File: src/rtl/pipe_isa_pkg.sv
// ISA constants, instruction classes and the decode function for the 16-bit
// five-stage pipeline. Shared by the hazard controller and its scoreboard.
package pipe_isa_pkg;

    localparam int INSTR_W = 16;
    localparam int REG_W   = 3;

    localparam int OP_HI   = 15;
    localparam int OP_LO   = 12;
    localparam int POP_BIT = 10;
    localparam int RD_LO   = 7;
    localparam int RS_LO   = 4;
    localparam int RT_LO   = 1;

    localparam logic [3:0] OP_STACK = 4'b0000;
    localparam logic [3:0] OP_ALU   = 4'b0001;
    localparam logic [3:0] OP_CALL  = 4'b1011;
    localparam logic [3:0] OP_RET   = 4'b1100;

    localparam logic [1:0] PCSEL_SEQ  = 2'd0;
    localparam logic [1:0] PCSEL_BR   = 2'd1;
    localparam logic [1:0] PCSEL_CALL = 2'd2;
    localparam logic [1:0] PCSEL_RET  = 2'd3;

    localparam logic [1:0] FWD_RF    = 2'd0;
    localparam logic [1:0] FWD_EXMEM = 2'd1;
    localparam logic [1:0] FWD_MEMWB = 2'd2;

    typedef enum logic [2:0] {
        CLS_NOP,
        CLS_PUSH,
        CLS_POP,
        CLS_ALU,
        CLS_BRANCH,
        CLS_CALL,
        CLS_RET
    } cls_e;

    typedef struct packed {
        cls_e             cls;
        logic [REG_W-1:0] rd;
        logic [REG_W-1:0] rs;
        logic [REG_W-1:0] rt;
        logic             uses_rs;
        logic             uses_rt;
    } dec_t;

    // Branch opcodes are the sum-of-products over opcode bits 15..12.
    function automatic logic is_branch_op(input logic [3:0] op);
        return (~op[3] & op[2]) | (op[3] & ~op[2] & ~op[1]) |
               (~op[2] & op[1] & ~op[0]) | (~op[3] & ~op[2] & op[1]);
    endfunction

    function automatic dec_t decode(input logic [INSTR_W-1:0] instr);
        dec_t       d;
        logic [3:0] op;
        op        = instr[OP_HI:OP_LO];
        d.cls     = CLS_NOP;
        d.rd      = instr[RD_LO +: REG_W];
        d.rs      = instr[RS_LO +: REG_W];
        d.rt      = instr[RT_LO +: REG_W];
        d.uses_rs = 1'b0;
        d.uses_rt = 1'b0;
        if (op == OP_STACK) begin
            if (instr[POP_BIT]) begin
                d.cls = CLS_POP;
            end else begin
                d.cls     = CLS_PUSH;
                d.uses_rs = 1'b1;
            end
        end else if (op == OP_ALU) begin
            d.cls     = CLS_ALU;
            d.uses_rs = 1'b1;
            d.uses_rt = 1'b1;
        end else if (op == OP_CALL) begin
            d.cls = CLS_CALL;
        end else if (op == OP_RET) begin
            d.cls = CLS_RET;
        end else if (is_branch_op(op)) begin
            d.cls     = CLS_BRANCH;
            d.uses_rs = 1'b1;
        end
        return d;
    endfunction

    function automatic logic is_writer(input cls_e c);
        return (c == CLS_ALU) || (c == CLS_POP);
    endfunction

    function automatic logic uses_mem_port(input cls_e c);
        return (c == CLS_PUSH) || (c == CLS_POP) || (c == CLS_CALL) || (c == CLS_RET);
    endfunction

endpackage

File: src/rtl/pipe_hazard_sb.sv
// EX/MEM/WB scoreboard: shifts valid/class/rd of in-flight instructions and
// reports which stages hold a writer whose rd matches the ID sources.
module pipe_hazard_sb
    import pipe_isa_pkg::*;
#(
    parameter int NREG = 8
) (
    input  logic                      clk,
    input  logic                      rst_n,
    input  logic                      in_valid_i,
    input  cls_e                      in_cls_i,
    input  logic [$clog2(NREG)-1:0]   in_rd_i,
    input  logic                      kill_ex_i,
    input  logic [$clog2(NREG)-1:0]   rs_i,
    input  logic [$clog2(NREG)-1:0]   rt_i,
    input  logic                      use_rs_i,
    input  logic                      use_rt_i,
    output logic                      ex_valid_o,
    output cls_e                      ex_cls_o,
    output logic                      mem_valid_o,
    output cls_e                      mem_cls_o,
    output logic [2:0]                match_rs_o,
    output logic [2:0]                match_rt_o
);

    localparam int RW = $clog2(NREG);

    // Index 0 = EX, 1 = MEM, 2 = WB.
    logic [2:0]    vld_q;
    logic [2:0]    vld_d;
    cls_e          cls_q [3];
    logic [RW-1:0] rd_q  [3];

    assign vld_d = {vld_q[1], vld_q[0] & ~kill_ex_i, in_valid_i};

    always_ff @(posedge clk or negedge rst_n) begin
        if (!rst_n) begin
            vld_q <= '0;
        end else begin
            vld_q <= vld_d;
        end
    end

    always_ff @(posedge clk) begin
        cls_q[0] <= in_cls_i;
        rd_q[0]  <= in_rd_i;
        cls_q[1] <= cls_q[0];
        rd_q[1]  <= rd_q[0];
        cls_q[2] <= cls_q[1];
        rd_q[2]  <= rd_q[1];
    end

    always_comb begin
        match_rs_o = '0;
        match_rt_o = '0;
        for (int s = 0; s < 3; s++) begin
            if (vld_q[s] && is_writer(cls_q[s])) begin
                match_rs_o[s] = use_rs_i && (rd_q[s] == rs_i);
                match_rt_o[s] = use_rt_i && (rd_q[s] == rt_i);
            end
        end
    end

    assign ex_valid_o  = vld_q[0];
    assign ex_cls_o    = cls_q[0];
    assign mem_valid_o = vld_q[1];
    assign mem_cls_o   = cls_q[1];

endmodule

File: src/rtl/pipe_hazard_ctrl.sv
// Hazard/sequencing controller for the five-stage pipeline: redirects, RAW and
// memory-port stalls, plus stall/flush counters. FWD_EN adds forwarding selects.
module pipe_hazard_ctrl
    import pipe_isa_pkg::*;
#(
    parameter int NREG  = 8,
    parameter int CNT_W = 16
) (
    input  logic             clk,
    input  logic             rst_n,
    input  logic [15:0]      id_instr,
    input  logic             id_valid,
    input  logic             ex_dcond,
    output logic             pc_stall,
    output logic             if_id_stall,
    output logic             id_ex_bubble,
    output logic             if_id_flush,
    output logic             ex_mem_flush,
    output logic [1:0]       pc_sel,
    output logic             mem_grant_data,
    output logic [CNT_W-1:0] stall_cycles,
    output logic [7:0]       flush_events
`ifdef FWD_EN
    ,
    output logic [1:0]       fwd_a,
    output logic [1:0]       fwd_b
`endif
);

    dec_t             id_dec;
    logic             ex_vld;
    logic             mem_vld;
    cls_e             ex_cls;
    cls_e             mem_cls;
    logic [2:0]       match_rs;
    logic [2:0]       match_rt;
    logic             ret_mem;
    logic             call_ex;
    logic             br_taken_ex;
    logic             stack_mem;
    logic             raw_haz;
    logic             redirect;
    logic [CNT_W-1:0] stall_q;
    logic [CNT_W-1:0] stall_d;
    logic [7:0]       flush_q;
    logic [7:0]       flush_d;

    assign id_dec = decode(id_instr);

    pipe_hazard_sb #(.NREG(NREG)) u_sb (
        .clk         (clk),
        .rst_n       (rst_n),
        .in_valid_i  (id_valid && !id_ex_bubble),
        .in_cls_i    (id_dec.cls),
        .in_rd_i     (id_dec.rd),
        .kill_ex_i   (ex_mem_flush),
        .rs_i        (id_dec.rs),
        .rt_i        (id_dec.rt),
        .use_rs_i    (id_dec.uses_rs),
        .use_rt_i    (id_dec.uses_rt),
        .ex_valid_o  (ex_vld),
        .ex_cls_o    (ex_cls),
        .mem_valid_o (mem_vld),
        .mem_cls_o   (mem_cls),
        .match_rs_o  (match_rs),
        .match_rt_o  (match_rt)
    );

    assign ret_mem     = mem_vld && (mem_cls == CLS_RET);
    assign stack_mem   = mem_vld && uses_mem_port(mem_cls);
    assign call_ex     = ex_vld && (ex_cls == CLS_CALL);
    assign br_taken_ex = ex_vld && (ex_cls == CLS_BRANCH) && ex_dcond;

`ifdef FWD_EN
    // Only a pop's data arrives too late to forward into the next EX.
    logic unused_wb_match;
    assign unused_wb_match = match_rs[2] ^ match_rt[2];
    assign raw_haz = id_valid && ex_vld && (ex_cls == CLS_POP) &&
                     (match_rs[0] || match_rt[0]);

    always_comb begin
        fwd_a = FWD_RF;
        fwd_b = FWD_RF;
        if (id_valid) begin
            if (match_rs[0])      fwd_a = FWD_EXMEM;
            else if (match_rs[1]) fwd_a = FWD_MEMWB;
            if (match_rt[0])      fwd_b = FWD_EXMEM;
            else if (match_rt[1]) fwd_b = FWD_MEMWB;
        end
    end
`else
    assign raw_haz = id_valid && ((|match_rs) || (|match_rt));
`endif

    always_comb begin
        pc_stall     = 1'b0;
        if_id_stall  = 1'b0;
        id_ex_bubble = 1'b0;
        if_id_flush  = 1'b0;
        ex_mem_flush = 1'b0;
        pc_sel       = PCSEL_SEQ;
        redirect     = 1'b0;
        if (ret_mem) begin
            pc_sel       = PCSEL_RET;
            if_id_flush  = 1'b1;
            id_ex_bubble = 1'b1;
            ex_mem_flush = 1'b1;
            redirect     = 1'b1;
        end else if (br_taken_ex || call_ex) begin
            pc_sel       = call_ex ? PCSEL_CALL : PCSEL_BR;
            if_id_flush  = 1'b1;
            id_ex_bubble = 1'b1;
            redirect     = 1'b1;
        end else if (raw_haz || stack_mem) begin
            pc_stall     = 1'b1;
            if_id_stall  = 1'b1;
            id_ex_bubble = 1'b1;
        end
    end

    assign mem_grant_data = stack_mem;

    always_comb begin
        stall_d = stall_q;
        flush_d = flush_q;
        if (pc_stall && (stall_q != '1)) stall_d = stall_q + 1'b1;
        if (redirect && (flush_q != 8'hFF)) flush_d = flush_q + 1'b1;
    end

    always_ff @(posedge clk or negedge rst_n) begin
        if (!rst_n) begin
            stall_q <= '0;
            flush_q <= '0;
        end else begin
            stall_q <= stall_d;
            flush_q <= flush_d;
        end
    end

    assign stall_cycles = stall_q;
    assign flush_events = flush_q;

endmodule
File: config.mk
export PLATFORM = asap7
export DESIGN_NAME = pipe_hazard_ctrl
export DESIGN_NICKNAME = d
export VERILOG_FILES = /design/src/rtl/pipe_isa_pkg.sv /design/src/rtl/pipe_hazard_sb.sv /design/src/rtl/pipe_hazard_ctrl.sv
export SDC_FILE = /design/constraint.sdc
export NUM_CORES = 1
export LEC_CHECK = 0
export ABC_AREA = 1
export BUFFER_PORTS_ARGS = -buffer_cell BUFx2_ASAP7_75t_R
export CORE_UTILIZATION = 40
export CORNER = TC
export CTS_CLUSTER_SIZE = 14
export DETAILED_ROUTE_END_ITERATION = 10
export SKIP_LAST_GASP = 1
export SLEW_MARGIN = 0
export SYNTH_ARGS = -nofsm -noshare
export SYNTH_HDL_FRONTEND = slang
export SYNTH_HIERARCHICAL = 1
export SYNTH_MINIMUM_KEEP_SIZE = 0
export SYNTH_SLANG_ARGS = --single-unit
File: constraint.sdc
# times in ps, capacitances in fF
create_clock -name clk -period 440 [get_ports clk]
set_clock_uncertainty 20 [all_clocks]
set_input_delay 66 -clock clk [delete_from_list [all_inputs] [get_ports clk]]
set_output_delay 66 -clock clk [all_outputs]
set_load 0.5 [all_outputs]
==> impl_metrics.toml, run 1 <==
[status]
status = "finished, final reports clean"

[floorplan]
start_util_pct = 40.63
rows = 37
die_h_um = 12.10
dieArea_um2 = 146.3
ioPinCount = 52
coreArea_um2 = 100.3
die_x_um = 12.10

[sta]
period_needed_ps = 422.9
whs_ps = 2.801
timing.final.ws_setup_ps = 17.12
rsz0062_at_grt = "false"
setup_viol = 0
post-route-period-util_pct = 96.11
relSlewSlack_pct = 61.40
setup_tns_ps = 0
worstMarginPinSlew_ps = 123.5
hold_violations = 0
drv_slew = 0
max_freq_ghz = 2.365

[logic_synthesis]
synth_most_common_cell = "INVx1"
async_flop_share_pct = 61.36
postSynthCellCount = 298
yosys_warnings = 35
ys_types = 30
synth_largest_area_cell = "DFFASRHQNx1"
ys_top_cells_by_count = "INVx1 (48), NAND2x1 (37), XOR2x2 (34)"
ys_ff_latch = 44
dominantRegCellSynth = "DFFASRHQNx1"
yosysTopAreaCellShare_pct = 25.11
syn-cell-area_um2 = 40.77
ys_seq_area_share_pct = 37.27
synth_top_cells_by_area = "DFFASRHQNx1 (25%), XOR2x2 (13%), DFFHQNx1 (12%), NAND2x1 (7.9%), OAI21x1 (7.7%)"
avgSynthCellArea_um2 = 0.1368

[clock_network]
numCtsBuffers = 5
root_buffer = "BUFx2"
cts_max_level = 2
cts_tree = "done"
cts_sinks = 44
cts.clk_slew.worst_paths_ps = 41
cts_buffer_depth = 2
clock_latency_ps = 55

[cells_and_area]
diodes = 0
fin_cells = 464
final_nets = 409
layout-drive-gt1-share_pct = 38.21
area_delta_synth_final_pct = 20.89
post-route-util_pct = 49.11
num-fill-cells = 571

[setup_path]
critical-path-slowest-cell = "OR3x1"
critical_path.cell_chain = "BUFx2 > OR3x1 > NOR2x1 > AND2x2 > INVx1 > OAI21x1 > BUFx3 > NAND3x1 > NOR2x2 > NOR2x1 > NAND3x1 > AO21x2 > INVx2 > NAND2x1 > BUFx2"
cp-start-kind = "input port"
crit_fanout = 3
path_buf_inv = 5
critPathArrivalTime_ps = 337
cp_top_family = "simple AND/OR/NAND/NOR gates"
timing.rr.end = "stall_cycles[5]$_DFFE_PN0P_"
path_class = "in -> out"
required_ps = 354
worst_setup_path_end_kind = "output pin"
slowest_delay_ps = 35
regToRegSetupSlack_ps = 93
r2r_cells = 11
r2r-start = "u_sb/vld_q[0]$_DFF_PN0_"

[drt]
first_iter_violations = 6
drc = 0
wl_m3_um = 314
vias = 2442
wl_per_cell_um = 1.373
drt-total-wl_um = 637
routed-wl-m4_um = 43
drtAntennaViolNets = 0
m2_length_um = 254
via_per_inst = 5.263
drt_pass1_iterations = 2

[place]
place_inst = 447
port_buffers = 49
pre_cts_slack_ps = 1.377
place.gp.congestion = 0.4955
dp_hpwl_um = 521.7

[run]
max_cap_viol_count = 0

[global_routing]
grt_pass1_vias = 2467
grtUsageTotal_pct = 5.555
grt_max_degree = 28
overflow = 0
grt_pass1_wl_um = 1079

[power]
power.leakage_nw = 38.36
p_per_area_nw_per_um2 = 6110
peakVddDrop_mv = 2.187

[hold_path]
hold_class = "in -> async"
==> routing by layer <==
metal | share of wire, % | vias to the layer above | global-route usage, %
M6 | 0 | 0 | 0
M5 | 3.8 | 0 | 1.733
M7 | 0 | - | 0
M4 | 6.8 | 27 | 2.297
M2 | 40 | 1299 | 11.83
M1 | - | 1047 | -
M3 | 49 | 69 | 11.31
==> kinds of logic (layout without fill, tap and decap cells) <==
logic type	count (synthesis)	after routing	synth area share, %
AND/OR/NAND/NOR	109	109	28.72
buffers and inverters	67	134	8.727
XOR/XNOR	35	35	13.77
flip-flops	44	44	37.27
AO/OA/AOI/OAI	41	41	11.30
other	2	27	0.2146
==> timing repair <==
action	in CTS	in global routing
resized for setup	0	2
hold buffers	4	3
setup endpoints to repair	0	3
hold endpoints to repair	4	3
setup buffers	0	2
==> power by group <==
group | leakage, nW | switching (mW) | internal (mW) | total [mW]
combinational | 29.6 | 0.0547 | 0.0565 | 0.111
clock | 0.716 | 0.0371 | 0.0236 | 0.0607
sequential | 8.02 | 0.0148 | 0.114 | 0.129
total | 38.4 | 0.107 | 0.194 | 0.301
==> cell type report <==
cell class,count,area (um2),area share [%]
clock buffers,8,0.6853,1.391
inverters,58,2.814,5.710
repair buffers,68,5.307,10.77
multi-input cells,185,21.94,44.53
well taps,74,2.158,4.379
tie cells,27,1.181,2.396
flip-flops and latches,44,15.19,30.83
==> registers in the layout (all words and copies together), names as in the netlist <==
signal and count:
stall_cycles 16, u_sb/rd_q 9, flush_events 8, u_sb/cls_q 8, u_sb/vld_q 3
==> worst max-delay path by stage <==
stage	startpoint	to	slack [ps]	cells past startpoint
after detailed placement	id_instr[13]	stall_cycles[1]$_DFFE_PN0P_	1	17
after CTS	id_instr[13]	id_ex_bubble	3	15
final	id_instr[13]	id_ex_bubble	17	15
after global routing	id_instr[13]	id_ex_bubble	3	15
after floorplan	id_instr[13]	pc_stall	0.2	14
after global placement	id_instr[13]	stall_cycles[1]$_DFFE_PN0P_	4	17
==> cells in the final DEF, fill, tap and decap left out, drive strengths merged <==
cell type	instances
BUF	76
INV	58
NAND2	41
XOR2	34
NOR2	33
OAI21	27
DFFASRHQN	27
TIEHI	27
DFFHQN	17
NAND3	12
AND2	7
AOI21	6
AO21	6
NOR3	5
OR3	4
AND3	4
OA21	2
AND4	2
XNOR2	1
OR2	1
==> through the flow <==
stage	instance area (um2)	power, mW
3_5_place_dp	47.88	0.2443
3_3_place_gp	47.88	0.2428
6_report	49.28	0.3011
5_1_grt	49.28	0.3134
2_1_floorplan	41.87	0.2170
4_1_cts	48.86	0.3036
(Power assumes the default switching activity.)
==> inputs of run 2 (changes only) <==
--- a/config.mk
+++ b/config.mk
@@ -7,7 +7,7 @@
 export LEC_CHECK = 0
 export ABC_AREA = 1
 export BUFFER_PORTS_ARGS = -buffer_cell BUFx2_ASAP7_75t_R
-export CORE_UTILIZATION = 40
+export CORE_UTILIZATION = 35
 export CORNER = TC
 export CTS_CLUSTER_SIZE = 14
 export DETAILED_ROUTE_END_ITERATION = 10
==> run 2 against run 1 <==
Compared with the run above: wire length grew 0.31%; non-clock buffer count is 2 lower; sequential share of layout area about the same; largest power group unchanged; sequential power about the same; combinational power hardly changed; critical path depth is the same; die area rose by 12%; global-route usage is 0.47 points lower; power increased by 4.4%; first-iteration DRC count grew to 7.0 times the previous value; worst setup slack lost 5.1 ps; cell area up 0.15%.
==> impl_metrics.toml, run 2 (synthesized netlist as in run 1, its figures left out) <==
[status]
status = "finished, final reports clean"

[place]
dp_hpwl_um = 527.7
port_buffers = 49
place_inst = 453
pre_cts_slack_ps = 2.646
place.gp.congestion = 0.5037

[cells_and_area]
layout_commonest_cell = "BUFx2"
area_delta_synth_final_pct = 21.06
post-route-util_pct = 43.62
diodes = 0
fin_cells = 466
largest_reg_flops = 16
num-fill-cells = 566
layout-drive-gt1-share_pct = 37.63
final_cell_mix = "BUFx2 (52), INVx1 (47), NAND2x1 (37)"
regArea_um2 = 15.19
multi_input_area_um2 = 21.94
final_nets = 407

[sta]
relSlewSlack_pct = 61.88
hold_violations = 0
period_needed_ps = 428.0
drv_slew = 0
post-route-period-util_pct = 97.27
setup_viol = 0
whs_ps = 3.717
worstMarginPinSlew_ps = 122.0
max_freq_ghz = 2.337
timing.final.ws_setup_ps = 12.02
rsz0062_at_grt = "true"

[drt]
first_iter_violations = 42
drt-total-wl_um = 639
drt_pass1_iterations = 2
drc = 0
drtAntennaViolNets = 0
wl_per_cell_um = 1.371
via_per_inst = 5.358
vias = 2497

[floorplan]
die_h_um = 12.79
coreArea_um2 = 113.2
die_x_um = 12.79
start_util_pct = 36.03
ioPinCount = 52
dieArea_um2 = 163.6
rows = 39

[clock_network]
clock_latency_ps = 57
cts_max_level = 2
numCtsBuffers = 5
cts_tree = "done"
cts_sinks = 44
cts_buffer_depth = 2
cts.clk_slew.worst_paths_ps = 27
root_buffer = "BUFx4"

[power]
combinationalPowerShare_pct = 35.3
power_frac_clock_pct = 23.5
swShare_pct = 34.44
finalPower_mw = 0.3142
p_int_mw = 0.2060
pwr-share-seq_pct = 41.2
power.leakage_nw = 38.36
switchingPower_mw = 0.1082
p_per_area_nw_per_um2 = 6366
peakVddDrop_mv = 2.906

[global_routing]
grt_pass1_wl_um = 1106
grt_pass1_vias = 2554
grtUsageTotal_pct = 5.087
grt_max_degree = 28
overflow = 0

[run]
max_cap_viol_count = 0

[setup_path]
slowest_delay_ps = 34
crit_fanout = 3
cp-start-kind = "input port"
crit_top_cell = "NOR2x1"
regToRegSetupSlack_ps = 100
cp-startpoint = "id_instr[13]"
required_ps = 354
critical-path-slowest-cell = "OR3x1"
path_class = "in -> out"
critPathArrivalTime_ps = 342
cp_top_family = "simple AND/OR/NAND/NOR gates"
path_buf_inv = 4
r2r-start = "u_sb/vld_q[0]$_DFF_PN0_"
worst_setup_path_end_kind = "output pin"
critical_path.cell_chain = "BUFx2 > OR3x1 > NOR2x1 > AND2x2 > INVx1 > OAI21x1 > OAI21x1 > AO21x1 > NOR2x1 > NOR2x1 > NAND3x1 > AO21x2 > INVx1 > NAND2x1 > BUFx2"

[hold_path]
hold_class = "in -> reg"
hold_start = "id_valid"
-- run 2: cell types whose count changed in the layout (fill, tap and decap cells not counted), sizes merged --
cell  previous run  this run
BUF             76        73
INV             58        59
-- run 2: path summary, 6_finish.rpt --
path,to,depth (start not counted)
worst max-delay path,id_ex_bubble,15
worst min register to register,u_sb/cls_q[0][3]$_DFF_P_,1
min in group asynchronous,stall_cycles[7]$_DFFE_PN0P_,1
worst min-delay path,u_sb/vld_q[0]$_DFF_PN0_,2
max in group asynchronous,u_sb/vld_q[2]$_DFF_PN0_,1
worst max register to register,stall_cycles[2]$_DFFE_PN0P_,11
-- run 2: repair_timing --
item / in CTS / in global routing
hold buffers: 3 / 0
resized for setup: 0 / 1
endpoints found under the hold margin: 3 / 0
setup buffers: 0 / 2
setup endpoints to repair: 0 / 3
-- run 2: power by group through the flow --
stage          combinational (mW)  sequential [mW]  clock, mW
6_report                    0.111            0.129     0.0739
5_1_grt                     0.117            0.131     0.0792
4_1_cts                     0.112            0.130     0.0756
3_5_place_dp                0.111            0.133          0
3_3_place_gp                0.110            0.133          0
2_1_floorplan              0.0854            0.132          0
-- run 2: per-layer routing --
layer	routed length (um)	vias up	track usage, %
M6	0	0	0
M2	244	1331	10.77
M3	319	99	10.66
M1	-	1043	-
M4	56	24	2.089
M5	18	0	1.254
M7	0	-	0
-- run 2: stage by stage --
| step | cell area [um2] | TNS [ps] |
|---|---|---|
| after CTS | 49.16 | 0 |
| after global placement | 48.06 | 0 |
| final | 49.35 | 0 |
| after global routing | 49.35 | -1.372 |
| after floorplan | 41.87 | 0 |
| after detailed placement | 48.06 | 0 |
-- run 2: final cells by class --
type / count / share of cell area [%]
Multi-Input combinational cell: 185 / 44.46
Sequential cell: 44 / 30.78
Timing Repair Buffer: 66 / 10.28
Inverter: 58 / 5.672
Tap cell: 78 / 4.609
Tie cell: 27 / 2.393
Clock buffer: 7 / 1.654
Clock inverter: 1 / 0.1477
==> inputs of run 3 (changes only) <==
--- a/config.mk
+++ b/config.mk
@@ -5,12 +5,12 @@
 export SDC_FILE = /design/constraint.sdc
 export NUM_CORES = 1
 export LEC_CHECK = 0
-export ABC_AREA = 1
-export BUFFER_PORTS_ARGS = -buffer_cell BUFx2_ASAP7_75t_R
+export BUFFER_PORTS_ARGS = -buffer_cell BUFx4_ASAP7_75t_R
 export CORE_UTILIZATION = 35
 export CORNER = TC
 export CTS_CLUSTER_SIZE = 14
 export DETAILED_ROUTE_END_ITERATION = 10
+export RECOVER_POWER = 50
 export SKIP_LAST_GASP = 1
 export SLEW_MARGIN = 0
 export SYNTH_ARGS = -nofsm -noshare
==> run 3 against run 2 <==
Compared with the run above: synthesized area decreased by 20%; core utilization increased by 1.7 points; critical path type unchanged; die area decreased by 17%; critical path depth decreased by 4; flip-flop and latch count unchanged; clock-buffer cell count unchanged; power decreased by 4.8%; non-clock buffer count decreased by 9; highest routed layer unchanged; wire length decreased by 20%; register-to-register slack got worse by 24 ps; fmax increased by 4.2%.
==> impl_metrics.toml, run 3 <==
[status]
status = "finished, final reports clean"

[hold_path]
hold_class = "in -> reg"
min_path_cells = 2

[sta]
rsz0062_at_grt = "false"
max_freq_ghz = 2.434
hold_violations = 0
relSlewSlack_pct = 62.99
setup_tns_ps = 0
setup_viol = 0
post-route-period-util_pct = 93.39
worstMarginPinSlew_ps = 118.4
period_needed_ps = 410.9
drv_slew = 0

[clock_network]
clock_latency_ps = 56
cts.clk_slew.worst_paths_ps = 41
ctsHoldBuffers = 4
cts_buffer_depth = 2
cts_tree = "done"
root_buffer = "BUFx2"
post-cts-setup-buffer-count = 0
cts_sinks = 44
cts_resized = 0
numCtsBuffers = 5
cts_max_level = 2

[logic_synthesis]
synth_most_common_cell = "INVx1"
async_flop_share_pct = 61.36
ys_ff_latch = 44
ys_seq_area_share_pct = 46.71
synth_largest_area_cell = "DFFASRHQNx1"
synth_top_cells_by_area = "DFFASRHQNx1 (31%), DFFHQNx1 (15%), XOR2x2 (8.9%), XNOR2x2 (6.9%), INVx1 (5.6%)"
ys_top_cells_by_count = "INVx1 (42), DFFASRHQNx1 (27), XOR2x2 (18)"
yosys_warnings = 35
yosysTopAreaCellShare_pct = 31.47
ys_types = 31
postSynthCellCount = 223
syn-cell-area_um2 = 32.53
avgSynthCellArea_um2 = 0.1459
dominantRegCellSynth = "DFFASRHQNx1"

[drt]
m2_length_um = 200
first_iter_violations = 51
drc = 0
routed-wl-m4_um = 53
drt-total-wl_um = 510
vias = 2011
drt_pass1_iterations = 2
drtAntennaViolNets = 0
wl_m3_um = 233
via_per_inst = 5.391
wl_per_cell_um = 1.367

[floorplan]
die_h_um = 11.64
die_x_um = 11.64
ioPinCount = 52
coreArea_um2 = 90.83
rows = 35
dieArea_um2 = 135.5
start_util_pct = 35.81

[power]
power.leakage_nw = 33.33
p_per_area_nw_per_um2 = 7257
swShare_pct = 30.45
pwr-share-seq_pct = 48.4
peakVddDrop_mv = 2.407
switchingPower_mw = 0.09106
combinationalPowerShare_pct = 31.5
power_frac_clock_pct = 20.0
p_int_mw = 0.2079

[setup_path]
worst_setup_path_end_kind = "output pin"
critPathArrivalTime_ps = 325
required_ps = 354
cp-start-kind = "input port"
path_class = "in -> out"
critical-path-slowest-cell = "AND4x1"
crit_fanout = 6
r2r_cells = 10
slowest_delay_ps = 31
critical_path.cell_chain = "BUFx4 > AO21x1 > AO32x1 > INVx1 > AND4x1 > AND4x1 > OR4x1 > OAI21x1 > AOI211x1 > BUFx6f > BUFx4"

[global_routing]
overflow = 0
grt_pass1_wl_um = 865
grt_max_degree = 28
grtUsageTotal_pct = 4.895
grt_pass1_vias = 2000

[cells_and_area]
layout_commonest_cell = "BUFx4"
layout-drive-gt1-share_pct = 38.94
post-route-util_pct = 45.36
area_delta_synth_final_pct = 26.67
num-fill-cells = 465
final_cell_mix = "BUFx4 (48), INVx1 (45), DFFASRHQNx1 (27), TIEHIx1 (27), XOR2x2 (18)"
largest_reg_flops = 16
final_nets = 322
diodes = 0

[run]
max_cap_viol_count = 0

[place]
dp_hpwl_um = 414.1
port_buffers = 49
place.gp.congestion = 0.5025
run 3: cells by family (layout without fill, tap and decap cells):
family / Yosys count / in the layout / share of synthesized area, %
AO/OA/AOI/OAI: 18 / 18 / 6.051
XOR/XNOR: 36 / 36 / 17.93
buffers and inverters: 56 / 111 / 8.696
flip-flops: 44 / 44 / 46.71
other: 2 / 27 / 0.2689
AND/OR/NAND/NOR: 67 / 67 / 20.35
run 3: routing by layer:
metal  track usage, %  part of all wire, %  vias to the layer above
M7                  0                    0                        -
M6                  0                    0                        0
M5              1.775                  4.3                        0
M4              2.601                   10                       23
M3              9.303                   46                       87
M2              10.44                   39                     1076
M1                  -                    -                      825
run 3: power by group through the flow:
| stage | registers [mW] | clock network, mW | logic [mW] |
|---|---|---|---|
| floorplan | 0.147 | 0 | 0.0576 |
| global placement | 0.149 | 0 | 0.0945 |
| detailed placement | 0.149 | 0 | 0.0949 |
| CTS | 0.145 | 0.0611 | 0.0958 |
| global route | 0.146 | 0.0642 | 0.0998 |
| finish | 0.145 | 0.0599 | 0.0943 |
run 3: per-stage QoR:
step           power (mW)  instances  hold WS [ps]  setup slack, ps  instance area [um2]
5_1_grt            0.3102        373         3.359            18.28                41.20
6_report           0.2990        373         6.449            29.07                41.20
4_1_cts            0.3020        373         5.217            29.11                41.29
3_3_place_gp       0.2435        361         28.90            7.191                40.33
3_5_place_dp       0.2444        361         29.38            7.333                40.33
2_1_floorplan      0.2045        248         24.45            8.628                33.62
run 3: worst max-delay path, delay by kind of cell:
family | cells | cell delay, ps
buffers and inverters | 4 | 92
AOI/OAI and AO/OA | 4 | 85
and+or+nand+nor | 3 | 80
run 3: cell type report:
type | instances | area (um2) | share of cell area [%]
clock buffer | 7 | 0.5978 | 1.451
tap | 70 | 2.041 | 4.954
tie | 27 | 1.181 | 2.866
multi-input combinational | 121 | 14.42 | 35.00
timing repair buffer | 57 | 5.657 | 13.73
clock inverter | 1 | 0.07290 | 0.1769
inverter | 46 | 2.041 | 4.954
sequential | 44 | 15.19 | 36.87
run 3: path summary, 6_finish.rpt:
kind	slack, ps	from	endpoint
max	29	id_instr[13]	pc_stall
min in group asynchronous	17	rst_n	stall_cycles[12]$_DFFE_PN0P_
max reg2reg	75	u_sb/vld_q[0]$_DFF_PN0_	stall_cycles[3]$_DFFE_PN0P_
min reg2reg	22	u_sb/cls_q[0][1]$_DFF_P_	u_sb/cls_q[0][4]$_DFF_P_
min	6	id_valid	u_sb/vld_q[0]$_DFF_PN0_
max in group asynchronous	350	rst_n	u_sb/vld_q[1]$_DFF_PN0_
